**config.mk**
```make
export PLATFORM = ihp-sg13g2
export DESIGN_NAME = hit_judge_multi_flat
export DESIGN_NICKNAME = d
export VERILOG_FILES = /design/src/rtl/hit_judge_multi_if.sv /design/src/rtl/hit_judge_multi.sv /design/src/flat_wrapper.sv
export SDC_FILE = /design/constraint.sdc
export NUM_CORES = 1
export LEC_CHECK = 0
export ABC_AREA = 1
export BUFFER_PORTS_ARGS = -buffer_cell sg13g2_buf_2
export CAP_MARGIN = 20
export CORE_MARGIN = 20
export CORE_UTILIZATION = 45
export CTS_CLUSTER_DIAMETER = 150
export DETAILED_ROUTE_END_ITERATION = 10
export GPL_TIMING_DRIVEN = 0
export PLACE_DENSITY = 0.73
export SETUP_SLACK_MARGIN = 0.4
export SLEW_MARGIN = 20
export SYNTH_ARGS = -nofsm -noshare
export SYNTH_HDL_FRONTEND = slang
export SYNTH_SLANG_ARGS = --single-unit
```
**constraint.sdc**
```tcl
create_clock -name clk -period 2.8 [get_ports clk]
set_clock_uncertainty 0.2 [all_clocks]
set_input_delay 0.28 -clock clk [delete_from_list [all_inputs] [get_ports clk]]
set_output_delay 0.28 -clock clk [all_outputs]
set_load 0.02 [all_outputs]
```
**src/rtl/hit_judge_multi_if.sv**
```systemverilog
// hit_judge_multi_if: lane inputs and graded-result outputs of the multi-lane hit judge
interface hit_judge_multi_if #(
  parameter int LANES    = 2,
  parameter int OFFSET_W = 3,
  parameter int COMBO_W  = 8,
  parameter int LW       = (LANES > 1) ? $clog2(LANES) : 1
);
  logic [LANES-1:0]    button;
  logic [LANES-1:0]    note;
  logic [OFFSET_W-1:0] offset;
  logic [LANES-1:0]    delete_note;
  logic                score_valid;
  logic [1:0]          score;
  logic [LW-1:0]       score_lane;
  logic [COMBO_W-1:0]  combo;
  logic [COMBO_W-1:0]  max_combo;
  modport master (output button, note, offset,
                  input  delete_note, score_valid, score, score_lane, combo, max_combo);
  modport slave  (input  button, note, offset,
                  output delete_note, score_valid, score, score_lane, combo, max_combo);
endinterface

```
**src/rtl/hit_judge_multi.sv**
```systemverilog
// hit_judge_multi: N-lane press judge with grading, lowest-lane result arbiter and combo tracking.
// Optional HIT_JUDGE_DEBOUNCE_EN adds a per-lane debounce filter ahead of edge detection.
module hit_judge_multi #(
  parameter int LANES        = 2,
  parameter int OFFSET_W     = 3,
  parameter int EARLY_OFF    = 1,
  parameter int PERFECT_LO   = 2,
  parameter int PERFECT_HI   = 4,
  parameter int LATE_OFF     = 5,
  parameter int COMBO_W      = 8,
  parameter int GHOST_BREAK  = 1,
  parameter int DEBOUNCE_CYC = 4
) (
  input logic clk,
  input logic rst,
  hit_judge_multi_if.slave bus
);
  localparam int LW = (LANES > 1) ? $clog2(LANES) : 1;
  logic [LANES-1:0] lvl, btn_q, press, hit, ghost, pending, issue;
  logic [1:0] grade [LANES];
  logic [1:0] new_grade;
  logic [LW-1:0] sel;
  logic [COMBO_W-1:0] combo_nx;
  int off;
`ifdef HIT_JUDGE_DEBOUNCE_EN
  localparam int CW = $clog2(DEBOUNCE_CYC + 1);
  logic [CW-1:0] cnt [LANES];
  always_ff @(posedge clk or posedge rst) begin
    if (rst) begin
      lvl <= '0;
      for (int i = 0; i < LANES; i++) cnt[i] <= '0;
    end else begin
      for (int i = 0; i < LANES; i++) begin
        if (bus.button[i] == lvl[i]) cnt[i] <= '0;
        else if (cnt[i] == CW'(DEBOUNCE_CYC - 1)) begin
          cnt[i] <= '0;
          lvl[i] <= ~lvl[i];
        end else cnt[i] <= cnt[i] + 1'b1;
      end
    end
  end
`else
  assign lvl = bus.button;
`endif
  assign press = lvl & ~btn_q;
  assign hit   = press & bus.note;
  assign ghost = press & ~bus.note;
  // isolate lowest set pending bit
  assign issue = pending & (~pending + 1'b1);
  always_comb begin
    off = int'(bus.offset);
    new_grade = (off >= PERFECT_LO && off <= PERFECT_HI) ? 2'b11 :
                (off == LATE_OFF)  ? 2'b10 :
                (off == EARLY_OFF) ? 2'b01 : 2'b00;
    sel = '0;
    for (int i = LANES - 1; i >= 0; i--) if (pending[i]) sel = LW'(i);
    combo_nx = bus.combo;
    if (|pending) combo_nx = (grade[sel] == 2'b00) ? '0 : (&bus.combo) ? bus.combo : bus.combo + 1'b1;
    if (GHOST_BREAK != 0 && |ghost) combo_nx = '0;
  end
  always_ff @(posedge clk or posedge rst) begin
    if (rst) begin
      btn_q           <= '0;
      pending         <= '0;
      bus.delete_note <= '0;
      bus.score_valid <= 1'b0;
      bus.score       <= '0;
      bus.score_lane  <= '0;
      bus.combo       <= '0;
      bus.max_combo   <= '0;
      for (int i = 0; i < LANES; i++) grade[i] <= '0;
    end else begin
      btn_q           <= lvl;
      pending         <= (pending & ~issue) | hit;
      bus.delete_note <= hit;
      bus.score_valid <= |pending;
      if (|pending) begin
        bus.score      <= grade[sel];
        bus.score_lane <= sel;
      end
      bus.combo     <= combo_nx;
      bus.max_combo <= (combo_nx > bus.max_combo) ? combo_nx : bus.max_combo;
      for (int i = 0; i < LANES; i++) if (hit[i]) grade[i] <= new_grade;
    end
  end
endmodule

```
**src/flat_wrapper.sv**
```systemverilog
// flat-port wrapper written by rule: the top's interface ports become plain ports
module hit_judge_multi_flat 
#(
  parameter int LANES        = 2,
  parameter int OFFSET_W     = 3,
  parameter int EARLY_OFF    = 1,
  parameter int PERFECT_LO   = 2,
  parameter int PERFECT_HI   = 4,
  parameter int LATE_OFF     = 5,
  parameter int COMBO_W      = 8,
  parameter int GHOST_BREAK  = 1,
  parameter int DEBOUNCE_CYC = 4
)
  (clk, rst, bus_button, bus_note, bus_offset, bus_delete_note, bus_score_valid, bus_score, bus_score_lane, bus_combo, bus_max_combo);
  hit_judge_multi_if #(.LANES(LANES), .OFFSET_W(OFFSET_W), .COMBO_W(COMBO_W)) bus_i ();
  input logic clk;
  input logic rst;
  input wire logic [$bits(bus_i.button)-1:0] bus_button;
  input wire logic [$bits(bus_i.note)-1:0] bus_note;
  input wire logic [$bits(bus_i.offset)-1:0] bus_offset;
  output wire logic [$bits(bus_i.delete_note)-1:0] bus_delete_note;
  output wire logic [$bits(bus_i.score_valid)-1:0] bus_score_valid;
  output wire logic [$bits(bus_i.score)-1:0] bus_score;
  output wire logic [$bits(bus_i.score_lane)-1:0] bus_score_lane;
  output wire logic [$bits(bus_i.combo)-1:0] bus_combo;
  output wire logic [$bits(bus_i.max_combo)-1:0] bus_max_combo;
  assign bus_i.button = bus_button;
  assign bus_i.note = bus_note;
  assign bus_i.offset = bus_offset;
  assign bus_delete_note = bus_i.delete_note;
  assign bus_score_valid = bus_i.score_valid;
  assign bus_score = bus_i.score;
  assign bus_score_lane = bus_i.score_lane;
  assign bus_combo = bus_i.combo;
  assign bus_max_combo = bus_i.max_combo;
  hit_judge_multi #(.LANES(LANES), .OFFSET_W(OFFSET_W), .EARLY_OFF(EARLY_OFF), .PERFECT_LO(PERFECT_LO), .PERFECT_HI(PERFECT_HI), .LATE_OFF(LATE_OFF), .COMBO_W(COMBO_W), .GHOST_BREAK(GHOST_BREAK), .DEBOUNCE_CYC(DEBOUNCE_CYC)) u_core (.clk(clk), .rst(rst), .bus(bus_i));
endmodule
```
After elaboration in Yosys (flattened, before gate mapping). Cells that the tools add are included.

$add $sub $neg: 2. $lt $le $gt $ge: 4. Equal/unequal tests: 2. Multiplexer cells: 12. Bitwise logic cells: 11. Reductions and logical operators: 5.

Operator list (count): two-way mux 8 bit (4); bitwise AND 2 bit (5); two-way mux 2 bit (5); adder 8 x 1 -> 8 bit, second input constant (1); > comparator 8 bit (1); inverter 2 bit (4); AND reduction 8 bit (1); OR reduction 2 bit (2); == test 3 x 2 -> 1 bit, second input constant (1); == test 3 bit, second input constant (1); greater-or-equal comparator 3 x 2 -> 1 bit, second input constant (1); less-or-equal comparator 3 bit, second input constant (1); two-way mux 1 bit (3); adder 2 x 1 -> 2 bit, second input constant (1); greater-or-equal comparator 2 bit, second input constant (1); logical NOT 2 bit (1); inverter 1 -> 2 bit (1); OR 2 bit (1); logical AND 1 bit (1).

Flip-flop bits (word level): 30. Input bits: 9. Output and inout bits: 22. Logic and storage cells: 46.

Longest topological paths before layout. Gate-level depths: netlist of run 1.

Word-level depth: 11. Mapped depth: 21. Depth with buffers taken out: 21.

Least setup slack after synthesis of run 1. Ideal clock, no wire load.

Kind: reg2reg. Start point: reg, netlist name u_core.bus.combo[0]. End point: reg, netlist name u_core.bus.max_combo[3]. Library setup time: 120 ps. Data arrival time: 1622 ps. Data required time: 2480 ps. Slack: 858 ps. Stages on the path, launching flop included: 20. Path buffers: 0. Period minus slack after synthesis: 1942 ps. Cell sequence: dfrbpq_1 -> nand3_1 -> nor3_2 -> nand4_1 -> nand2_1 -> nand2_1 -> nand2_1 -> nand2_2 -> nand2_2 -> inv_1 -> nor2_2 -> nand2_2 -> nand2_2 -> nand2_2 -> nand2_2 -> nand2_2 -> nand2_2 -> nand2_2 -> nand2_1 -> nand2_1.

Longest elaborated chain between the ends: 6. Elaborated cells on any way between the ends: 7. Those cells by class: add/sub: 1; order compare: 1; mux: 4; reduce/logical: 1.

Ends and longest elaborated chain: adder 8 x 1 -> 8 bit / AND reduction 8 bit (equally long branches) (line hit_judge_multi.sv:58) `if (|pending) combo_nx = (grade[sel] == 2'b00) ? '0 : (&bus.combo) ? bus.combo : bus.combo + 1'b1;`; two-way mux 8 bit (2 in a row) (line hit_judge_multi.sv:58); two-way mux 8 bit (*) (line hit_judge_multi.sv:58); two-way mux 8 bit (*) (line hit_judge_multi.sv:59) `if (GHOST_BREAK != 0 && |ghost) combo_nx = '0;`; > comparator 8 bit (line hit_judge_multi.sv:82) `bus.max_combo <= (combo_nx > bus.max_combo) ? combo_nx : bus.max_combo;`.

Mark *: on every way between the ends. The rest lies on a longest branch, timed or not. A chain may end at the register's enable or synchronous reset.

Worst setup path after layout of run 1.
Start point: in bus_button[1]. End point: reg, netlist name u_core.bus.max_combo[2].

Longest elaborated chain between the ends: 5.

Ends and longest elaborated chain: start, declared (line flat_wrapper.sv:18) `input wire logic [$bits(bus_i.button)-1:0] bus_button;`; bitwise AND 2 bit (line hit_judge_multi.sv:45) `assign press = lvl & ~btn_q;`; bitwise AND 2 bit (line hit_judge_multi.sv:47) `assign ghost = press & ~bus.note;`; OR reduction 2 bit (line hit_judge_multi.sv:59); two-way mux 8 bit (line hit_judge_multi.sv:59); named net u_core.combo_nx[0] (line hit_judge_multi.sv:23) `logic [COMBO_W-1:0] combo_nx;`; > comparator 8 bit (line hit_judge_multi.sv:82).

The timed path passes the listed nets, and every way through them passes these cells.

==> results by group, run 1 <==
Die
  – Row cnt: 19
  – Tapcell count: 0
  – Starting Density: 48.4%
  – Placeable Area: 5480 µm²
  – Io pins: 31
  – Die area: 13600 µm²
  – Die Span X: 117 µm
  – Die H: 117 µm

Clock network
  – CTS max path bufs: 2
  – H-tree levels: 3
  – Clk sinks: 29
  – CTS tree: done
  – Later-pin clock latency in the skew report: 220 ps
  – TritonCTS Buffers: 9
  – Reg clk slew, reported paths: 30 ps
  – Root Driver: buf_4

Pwr
  – Register share of total power: 58.8%
  – Combinational share of power: 22.4%
  – Pwr dens: 367 nW/µm²
  – Internal power: 0.874 mW
  – Clock Power Share: 18.9%
  – Total power: 1.17 mW
  – Max VDD drop: 3.65 mV
  – Net Sw Frac: 25.2%
  – Lkg Pwr: 159 nW
  – Psw: 0.294 mW

Synth
  – Largest cells by area after synthesis: dfrbpq_1 54%, nand2_1 10%, inv_1 5.7%
  – Post-synthesis cell area: 2650 µm²
  – Avg Cell Area, Syn: 15.3 µm²
  – Yosys top cell area share: 53.5%
  – Number of synthesis warnings: 1
  – Syn nets: 182
  – Most area-hungry cell type in the Yosys netlist: dfrbpq_1
  – #FFs+latches synth: 29
  – Netlist cell types: 24
  – Syn Inst Count: 173
  – Seq/Total Area, Yosys: 53.5%
  – Most used DFF post-synth: dfrbpq_1

Global route
  – Vias in the first global route: 1253
  – Largest net degree at the start of global routing: 9
  – Total GRT Usage: 5.09%
  – Total grt overflow: 0
  – First-pass GRT wire length: 7.47 mm
  – Antenna violations before repair: 0

Job
  – Max-cap violations: 0

Critical path
  – CP Data Arrival Time: 2100 ps
  – Register-to-register setup slack: 640 ps
  – Critical path peak fanout: 8
  – Crit path to: u_core.bus.max_combo[2]
  – Worst R2R Path Depth: 21
  – Crit path kind: in2reg
  – Crit path launch: bus_button[1]
  – Reg2Reg Launch Point: u_core.bus.combo[0]
  – Data required time of the worst path: 2700 ps
  – FF-to-FF End: u_core.bus.max_combo[2]
  – Critical Path Sink Type: flop
  – Startpoint Class: input pin

Placed design
  – Area of placed instances: 2970 µm²
  – Half-perimeter wire length after placement: 3.50 mm
  – Dpl cells: 209
  – PortBufs: 30
  – Routability Congestion: 0.488

Layout
  – Fillcell total: 309
  – Layout cell share with drive strength beyond 1: 27.0%
  – Antenna cell count: 0
  – Net count, final: 234
  – Layout area overhead: 19.8%
  – Commonest non-fill, non-tap cell in the layout: nand2_1
  – Fin cells: 226
  – Final Instance Area: 3180 µm²
  – Most frequent cells in the layout: 38 x nand2_1, 30 x inv_1, 30 x buf_2, 29 x dfrbpq_1, 12 x nand2_2

STA
  – Part of the cycle the worst path needs: 78.7%
  – Final Hold Fails: 0
  – Min cycle time layout: 2200 ps
  – TNS Setup: 0 ps
  – Slew headroom: 87.8%
  – Worst-Margin Slew: 307 ps
  – Fmax: 454 MHz
  – Max-fanout violation count: 0
  – Setup-failing EPs final: 0
  – Unrepaired setup endpoints after global routing: no
  – Slew Limit Fails: 0

Detailed routing
  – Length of routed Metal3 wiring: 2.19 mm
  – Avg Vias per Cell: 5.29
  – WL final: 4.55 mm
  – DR WL/cell: 20.2 µm
  – Initial DRT Pass Iterations: 4
  – Metal4 routed WL: 23 µm
  – Post-route ant nets: 0
  – Metal2 wire length: 2.34 mm
  – Vias: 1195
  – Drt initial violations: 42
  – DRC viols: 0

Run status
  – Outcome: completed

Min path
  – Worst hold start: u_core.bus.delete_note[0]
  – Hold/Removal Path Class: reg2reg
-- worst min-delay path by stage --
stage | end | slack, ps | depth (start not counted)
floorplan | u_core.bus.score_lane | 50 | 1
global placement | u_core.bus.score_lane | 70 | 1
detailed placement | u_core.bus.score_lane | 60 | 1
CTS | u_core.bus.delete_note[0] | 60 | 3
global route | u_core.bus.delete_note[0] | 90 | 3
finish | u_core.bus.score_lane | 70 | 1
-- Yosys cell counts, types with 3 or more instances --
cell / instances
a21oi_1: 8
o21ai_1: 8
nand2b_1: 4
xnor2_1: 3
inv_1: 28
a21o_1: 3
nand2_2: 12
nor2_1: 8
a22oi_1: 4
a21oi_2: 3
dfrbpq_1: 29
nand3_1: 11
nand2_1: 38
-- state kept, by name (all words and copies together), names as in the netlist --
name	flops
u_core.btn_q	2
u_core.bus.combo	8
u_core.bus.delete_note	2
u_core.bus.max_combo	8
u_core.bus.score	2
u_core.bus.score_lane	1
u_core.bus.score_valid	1
u_core.grade	4
u_core.pending	1
-- layer usage --
layer,track usage [%],vias up,part of all wire [%]
Metal2,11.7,513,51
Metal5,0,-,0
Metal3,8.93,7,48
Metal1,-,675,-
Metal4,0,0,0.51
-- critical path, stage by stage --
cell           delay (ps)
dlygate4sd3_1         370
buf_2                  80
nor2b_1                80
a22oi_1               210
inv_2                 150
a21oi_2               120
nand3_1               110
nand2_2                50
nand2_2                50
nand2_2                30
nand2_2                40
nand2_2                30
nand2_2                50
nand2_2                40
buf_1                 160
nand2_2               140
nand2_1                60
nand2_1                50
-- timing repair --
| item | CTS | global route |
|---|---|---|
| setup buffers | 0 | 3 |
| setup endpoints to repair | 0 | 7 |
| gates resized for setup | 0 | 1 |
| hold endpoints to repair | 2 | 0 |
| hold buffers | 2 | 0 |
-- cell families after synthesis --
family | synth area share (%)
multiplexers | 1.37
buffers and inverters | 6.29
AND/OR/NAND/NOR | 26.5
XOR/XNOR | 2.19
AO/OA/AOI/OAI | 10.2
flip-flops | 53.5
-- final cells by class --
type | instances | area (µm²) | area share, %
inverter | 29 | 161 | 5.08
clock buffer | 9 | 131 | 4.11
buffer | 1 | 7.26 | 0.228
clock inverter | 3 | 16.3 | 0.513
sequential | 29 | 1420 | 44.7
timing repair buffer | 41 | 377 | 11.9
multi-input combinational | 114 | 1070 | 33.5
-- power groups by stage --
stage | Sequential (mW) | Combinational, mW | Clock (mW)
after global routing | 0.694 | 0.296 | 0.244
after global placement | 0.692 | 0.251 | 0
after CTS | 0.687 | 0.266 | 0.228
after detailed placement | 0.693 | 0.263 | 0
after floorplan | 0.719 | 0.146 | 0
final | 0.687 | 0.261 | 0.221
-- through the flow --
step | util, % | worst slack, ps | hold slack (ps)
floorplan | - | 858 | 48.7
global placement | 53.4 | 661 | 65.1
detailed placement | 54.2 | 509 | 62.7
CTS | 57.5 | 489 | 63.7
global route | 58.0 | 384 | 89.1
finish | 58.0 | 598 | 71.5
Note: power is estimated with default switching activity, not from simulation.
==> run 2, diff against run 1 <==
Settings changed: PLACE_DENSITY 0.73 to 0.76.
Clock period 2.8 ns to 1.8 ns, I/O delays scaled along.
==> run 2 against run 1 <==
  * The flow now finishes with violations (negative setup slack)
  * Sequential share of layout area down 4.9 points
  * Die area unchanged
  * Flip-flop and latch count unchanged
  * Worst hold slack worse by 36 ps
  * Via count up 14%
  * First-iteration DRC count up 69%
  * Cell count up 14%
  * Global-route usage up 0.65 points
  * Setup slack worse by 730 ps
  * Critical path type is now reg2reg
==> results by group, run 2 (synthesis gave the netlist of run 1 again) <==
Run status
  – Failing checks: negative setup slack
  – Outcome: complete, but fails checks

Layout
  – Net count, final: 266 (+14%)
  – Flip-flop and latch area: 1430 µm² (+0.64%)
  – Fillcell total: 266 (-14%)
  – Most frequent cells in the layout: 34 x nand2_2, 33 x buf_1, 33 x buf_2, 28 x inv_1, 24 x dfrbpq_1
  – Layout area overhead: 35.5%
  – Multi-input logic area: 1170 µm² (+9.7%)
  – Antenna cell count: 0 (unchanged)
  – Commonest non-fill, non-tap cell in the layout: nand2_2
  – Layout cell share with drive strength beyond 1: 39.1% (+12 points)
  – Fin cells: 258 (+14%)
  – Biggest registers after layout: u_core.bus.combo x8, u_core.bus.max_combo x8, u_core.grade x4

STA
  – Fmax: 517 MHz
  – Max-fanout violation count: 0 (unchanged)
  – Slew headroom: 89.5% (+1.8 points)
  – Post-route setup slack: -135 ps (-733 ps)
  – Part of the cycle the worst path needs: 107%
  – Worst-Margin Slew: 263 ps (-44.2 ps)
  – Min cycle time layout: 1930 ps
  – Unrepaired setup endpoints after global routing: yes
  – Slew Limit Fails: 0 (unchanged)
  – Final Hold Fails: 0 (unchanged)
  – Setup-failing EPs final: 9 (+9)

Critical path
  – Crit-path leading delay family: buffers and inverters
  – Largest stage delay on the critical path: 200 ps (-170 ps)
  – WP depth: 18 (unchanged)
  – CP Data Arrival Time: 1830 ps (-270 ps)
  – Buf/Inv on CP: 10 (+6)
  – Critical Path Sink Type: flop
  – Crit-path cells: nand3_1 -> nor3_2 -> nand4_1 -> buf_4 -> nand2_2 -> nand2_2 -> a21oi_2 -> buf_1 -> buf_1 -> buf_1 -> buf_1 -> buf_1 -> buf_1 -> buf_1 -> buf_1 -> buf_2 -> nand3_1 -> nand2_1
  – Most numerous cell on the critical path: buf_1
  – Critical path's slowest cell: dfrbpq_2
  – Data required time of the worst path: 1700 ps (-1000 ps)
  – Startpoint Class: flop
  – Worst R2R Path Depth: 18 (-14%)
  – Crit path kind: reg2reg
  – Critical path peak fanout: 5 (-3)

Detailed routing
  – Avg Vias per Cell: 5.26 (-0.45%)
  – Vias: 1358 (+14%)
  – DR WL/cell: 20.9 µm (+3.9%)
  – Initial DRT Pass Iterations: 4 (unchanged)
  – DRC viols: 0 (unchanged)
  – Drt initial violations: 71 (+69%)
  – WL final: 5.40 mm (+19%)
  – Post-route ant nets: 0 (unchanged)

Die
  – Placeable Area: 5480 µm² (unchanged)
  – Die area: 13600 µm² (unchanged)
  – Die H: 117 µm (unchanged)
  – Io pins: 31 (unchanged)
  – Row cnt: 19 (unchanged)
  – Die Span X: 117 µm (unchanged)
  – Starting Density: 48.4% (unchanged)
  – Tapcell count: 0 (unchanged)

Global route
  – Total GRT Usage: 5.74% (+0.65 points)
  – First-pass GRT wire length: 8.52 mm (+14%)
  – Antenna violations before repair: 0 (unchanged)
  – Largest net degree at the start of global routing: 9 (unchanged)
  – Total grt overflow: 0 (unchanged)
  – Vias in the first global route: 1419 (+13%)

Clock network
  – Root Driver: buf_4
  – CTS max path bufs: 2 (unchanged)
  – CTS tree: done
  – Reg clk slew, reported paths: 40 ps (about the same)
  – H-tree levels: 3 (unchanged)
  – Later-pin clock latency in the skew report: 220 ps (about the same)
  – Clk sinks: 29 (unchanged)
  – TritonCTS Buffers: 9 (unchanged)

Job
  – Max-cap violations: 0 (unchanged)

Placed design
  – Dpl cells: 209 (unchanged)
  – Half-perimeter wire length after placement: 3.62 mm (+3.5%)
  – Routability Congestion: 0.498 (+2.0%)
  – PortBufs: 30 (unchanged)

Min path
  – Hold depth: 4 (+3)
  – Hold/Removal Path Class: in2reg

Pwr
  – Max VDD drop: 8.74 mV (+140%)
  – Lkg Pwr: 145 nW (-8.9%)
  – Total power: 2.03 mW (+74%)
  – Pwr dens: 564 nW/µm² (+54%)
[run 2: cell type report]
type,instances,area share (%)
sequential,29,39.8
multi-input combinational,114,32.5
timing repair buffer,73,18.7
inverter,29,4.69
clock buffer,9,3.63
clock inverter,3,0.454
buffer,1,0.202
[run 2: power by group]
part	internal (mW)	switching, mW
logic	0.292	0.321
clock network	0.187	0.157
registers	1.02	0.0543
total	1.50	0.532
[run 2: timing repair]
item / CTS / global route
setup buffers: 24 / 9
hold buffers: 4 / 0
gates cloned: 0 / 0
endpoints found under the hold margin: 4 / 0
pin swaps: 12 / 15
setup endpoints to repair: 16 / 15
resized for setup: 16 / 21
[run 2: layer usage]
| metal | up-vias | GRT usage [%] | routed length [µm] |
|---|---|---|---|
| Metal5 | - | 0 | 0 |
| Metal4 | 0 | 0 | 131 |
| Metal3 | 21 | 8.98 | 2330 |
| Metal2 | 599 | 14.7 | 2940 |
| Metal1 | 738 | - | - |
[run 2: per-stage QoR]
| step | hold slack [ps] | util [%] | instance area (µm²) | setup TNS [ps] | worst slack, ps |
|---|---|---|---|---|---|
| 2_1_floorplan | 12.2 | - | 2670 | -683 | -94.6 |
| 3_3_place_gp | 67.2 | 53.6 | 2940 | -2280 | -306 |
| 3_5_place_dp | 72.4 | 54.4 | 2980 | -3620 | -482 |
| 4_1_cts | 18.8 | 62.7 | 3440 | -401 | -70.6 |
| 5_1_grt | 41.0 | 65.6 | 3600 | -1970 | -253 |
| 6_report | 35.9 | 65.6 | 3600 | -905 | -135 |
[run 2: worst paths after layout]
path	startpoint	endpoint	slack (ps)
min in group asynchronous	rst	u_core.pending[1]	120
max in group asynchronous	rst	u_core.bus.max_combo[7]	720
hold / removal	bus_offset[2]	u_core.grade[2]	40
setup reg to reg	u_core.bus.combo[2]	u_core.bus.max_combo[0]	-130
hold reg to reg	u_core.bus.score_lane	u_core.bus.score_lane	90
setup / recovery	u_core.bus.combo[2]	u_core.bus.max_combo[0]	-130
[run 2: worst min-delay path, cell delays in order]
cell	delay [ps]
buf_2	60
nor2_1	40
a21oi_1	70
a21oi_1	70
==> run 3, diff against run 2 <==
Settings changed: SETUP_SLACK_MARGIN 0.4 to 0.02.
==> run 3 against run 2 <==
  * The flow still finishes with violations (negative setup slack)
  * Critical path depth grew 4
  * Core utilization is 1.7 points lower
  * Total power shrank 1.0%
  * Setup slack better by 7.2 ps
  * Critical path type unchanged
==> results by group, run 3 (synthesis gave the netlist of run 1 again) <==
Pwr
  – Pwr dens: 573 nW/µm² (+1.6%)
  – Clock Power Share: 17.0% (about the same)
  – Combinational share of power: 29.7% (-0.5 points)
  – Internal power: 1.49 mW (-0.63%)
  – Total power: 2.01 mW (-1.0%)
  – Register share of total power: 53.4% (+0.5 points)
  – Max VDD drop: 8.71 mV (-0.38%)
  – Lkg Pwr: 150 nW (+3.5%)
  – Net Sw Frac: 25.9% (-0.28 points)
  – Psw: 0.521 mW (-2.1%)

Die
  – Row cnt: 19 (unchanged)
  – Io pins: 31 (unchanged)
  – Tapcell count: 0 (unchanged)
  – Die area: 13600 µm² (unchanged)
  – Die Span X: 117 µm (unchanged)
  – Starting Density: 48.4% (unchanged)
  – Placeable Area: 5480 µm² (unchanged)
  – Die H: 117 µm (unchanged)

STA
  – Worst-Margin Slew: 269 ps (+6.54 ps)
  – Final Hold Fails: 0 (unchanged)
  – Fmax: 519 MHz (+0.37%)
  – Hold Slack: 28.3 ps (-7.56 ps)
  – Unrepaired setup endpoints after global routing: yes
  – Min cycle time layout: 1930 ps (-7.23 ps)
  – Slew Limit Fails: 0 (unchanged)
  – TNS Setup: -894 ps (+11.0 ps)
  – Part of the cycle the worst path needs: 107% (-0.40 points)
  – Slew headroom: 89.3% (-0.26 points)
  – Setup-failing EPs final: 8 (-1)
  – Max-fanout violation count: 0 (unchanged)
  – Post-route setup slack: -128 ps (+7.23 ps)

Placed design
  – Area of placed instances: 2980 µm² (unchanged)
  – PortBufs: 30 (unchanged)
  – Half-perimeter wire length after placement: 3.62 mm (unchanged)
  – Routability Congestion: 0.498 (unchanged)

Critical path
  – Crit path kind: reg2reg
  – Startpoint Class: flop
  – Register-to-register setup slack: -130 ps (about the same)
  – CP Data Arrival Time: 1830 ps (about the same)
  – Data required time of the worst path: 1700 ps (about the same)
  – Critical Path Sink Type: flop
  – Critical path peak fanout: 5 (unchanged)

Detailed routing
  – Initial DRT Pass Iterations: 4 (unchanged)
  – Length of routed Metal3 wiring: 2.33 mm (-0.34%)
  – Top Layer Used: Metal4
  – Metal2 wire length: 2.80 mm (-4.7%)
  – WL final: 5.27 mm (-2.5%)
  – Post-route ant nets: 0 (unchanged)
  – DRC viols: 0 (unchanged)
  – DR WL/cell: 21.1 µm (+0.99%)
  – Avg Vias per Cell: 5.33 (+1.2%)
  – Drt initial violations: 93 (+31%)
  – Metal4 routed WL: 139 µm (+6.1%)
  – Vias: 1327 (-2.3%)

Layout
  – Biggest registers after layout: u_core.bus.combo x8, u_core.bus.max_combo x8, u_core.grade x4
  – Antenna cell count: 0 (unchanged)
  – Layout area overhead: 32.0%
  – Net count, final: 257 (-3.4%)
  – Flip-flop and latch area: 1430 µm² (-0.13%)
  – Most frequent cells in the layout: 32 x nand2_2, 32 x buf_2, 29 x inv_1, 25 x buf_1, 25 x dfrbpq_1
  – Multi-input logic area: 1150 µm² (-1.6%)
  – Utilization after layout: 63.9% (-1.7 points)
  – Layout cell share with drive strength beyond 1: 37.8% (-1.4 points)
  – Fillcell total: 270 (+1.5%)
  – Final Instance Area: 3500 µm² (-2.6%)

Global route
  – Largest net degree at the start of global routing: 9 (unchanged)
  – First-pass GRT wire length: 8.48 mm (-0.42%)
  – Total grt overflow: 0 (unchanged)
  – Total GRT Usage: 5.72% (-0.022 points)
  – Antenna violations before repair: 0 (unchanged)
  – Vias in the first global route: 1419 (unchanged)

Clock network
  – CTS tree: done
  – Reg clk slew, reported paths: 40 ps (about the same)
  – Root Driver: buf_4
  – Later-pin clock latency in the skew report: 220 ps (about the same)
  – CTS max path bufs: 2 (unchanged)
  – TritonCTS Buffers: 9 (unchanged)
  – Clk sinks: 29 (unchanged)
  – H-tree levels: 3 (unchanged)

Run status
  – Failing checks: negative setup slack
  – Outcome: complete, but fails checks

Job
  – Max-cap violations: 0 (unchanged)

Min path
  – Hold/Removal Path Class: in2reg
run 3: cell count changes in the layout (fill, tap and decap cells not counted), sizes merged:
cell  change
buf       -9
run 3: worst paths after layout:
path                                           startpoint                      end  cells after the start
worst min register to register  u_core.bus.delete_note[0]    u_core.bus.score_lane                      1
min in group asynchronous                             rst        u_core.pending[1]                      3
worst max-delay path                  u_core.bus.combo[2]  u_core.bus.max_combo[3]                     22
max in group asynchronous                             rst  u_core.bus.max_combo[7]                      5
worst max register to register        u_core.bus.combo[2]  u_core.bus.max_combo[3]                     22
worst min-delay path                        bus_offset[2]          u_core.grade[2]                      4
run 3: cell type report:
cell class / count / area share (%)
flip-flops and latches: 29 / 40.8
multi-input cells: 114 / 32.9
repair buffers: 64 / 17.3
inverters: 29 / 4.66
clock buffers: 9 / 3.73
clock inverters: 3 / 0.466
plain buffers: 1 / 0.207
run 3: timing repair:
item                       in CTS  in global routing
setup endpoints to repair       8                  9
resized for setup              15                 14
hold endpoints to repair        4                  0
pin swaps                      12                 10
setup buffers                  24                  3
hold buffers                    4                  0
run 3: metrics by stage:
| stage | setup WS (ps) | std cells |
|---|---|---|
| floorplan | -94.6 | 173 |
| global placement | -306 | 203 |
| detailed placement | -482 | 209 |
| CTS | -70.6 | 249 |
| global route | -253 | 249 |
| finish | -128 | 249 |
run 3: layer usage:
metal / global-route usage, % / vias up
Metal1: - / 721
Metal2: 14.6 / 587
Metal4: 0 / 0
Metal5: 0 / -
Metal3: 9.00 / 19
run 3: power groups by stage:
stage               Clock (mW)  Combinational [mW]  Sequential (mW)
detailed placement           0               0.414             1.08
finish                   0.341               0.596             1.07
CTS                      0.350               0.530             1.06
global placement             0               0.395             1.08
floorplan                    0               0.230             1.12
global route             0.375               0.653             1.08
run 3: critical path: stages (launching register included):
cell and delay, ps:
dfrbpq_2 200, nand3_1 130, nor3_2 140, nand4_1 120, buf_4 120, nand2_1 50, nand2_2 50, nand2_2 40
nand2_2 60, inv_2 50, nor2b_2 30, nor2_2 50, nand2_2 60, nand2_2 40, nand2_2 40, nand2_2 30
nand2_2 50, nand2_2 50, buf_8 80, nand2_2 50, buf_4 100, nand2_2 40, nand2_2 40
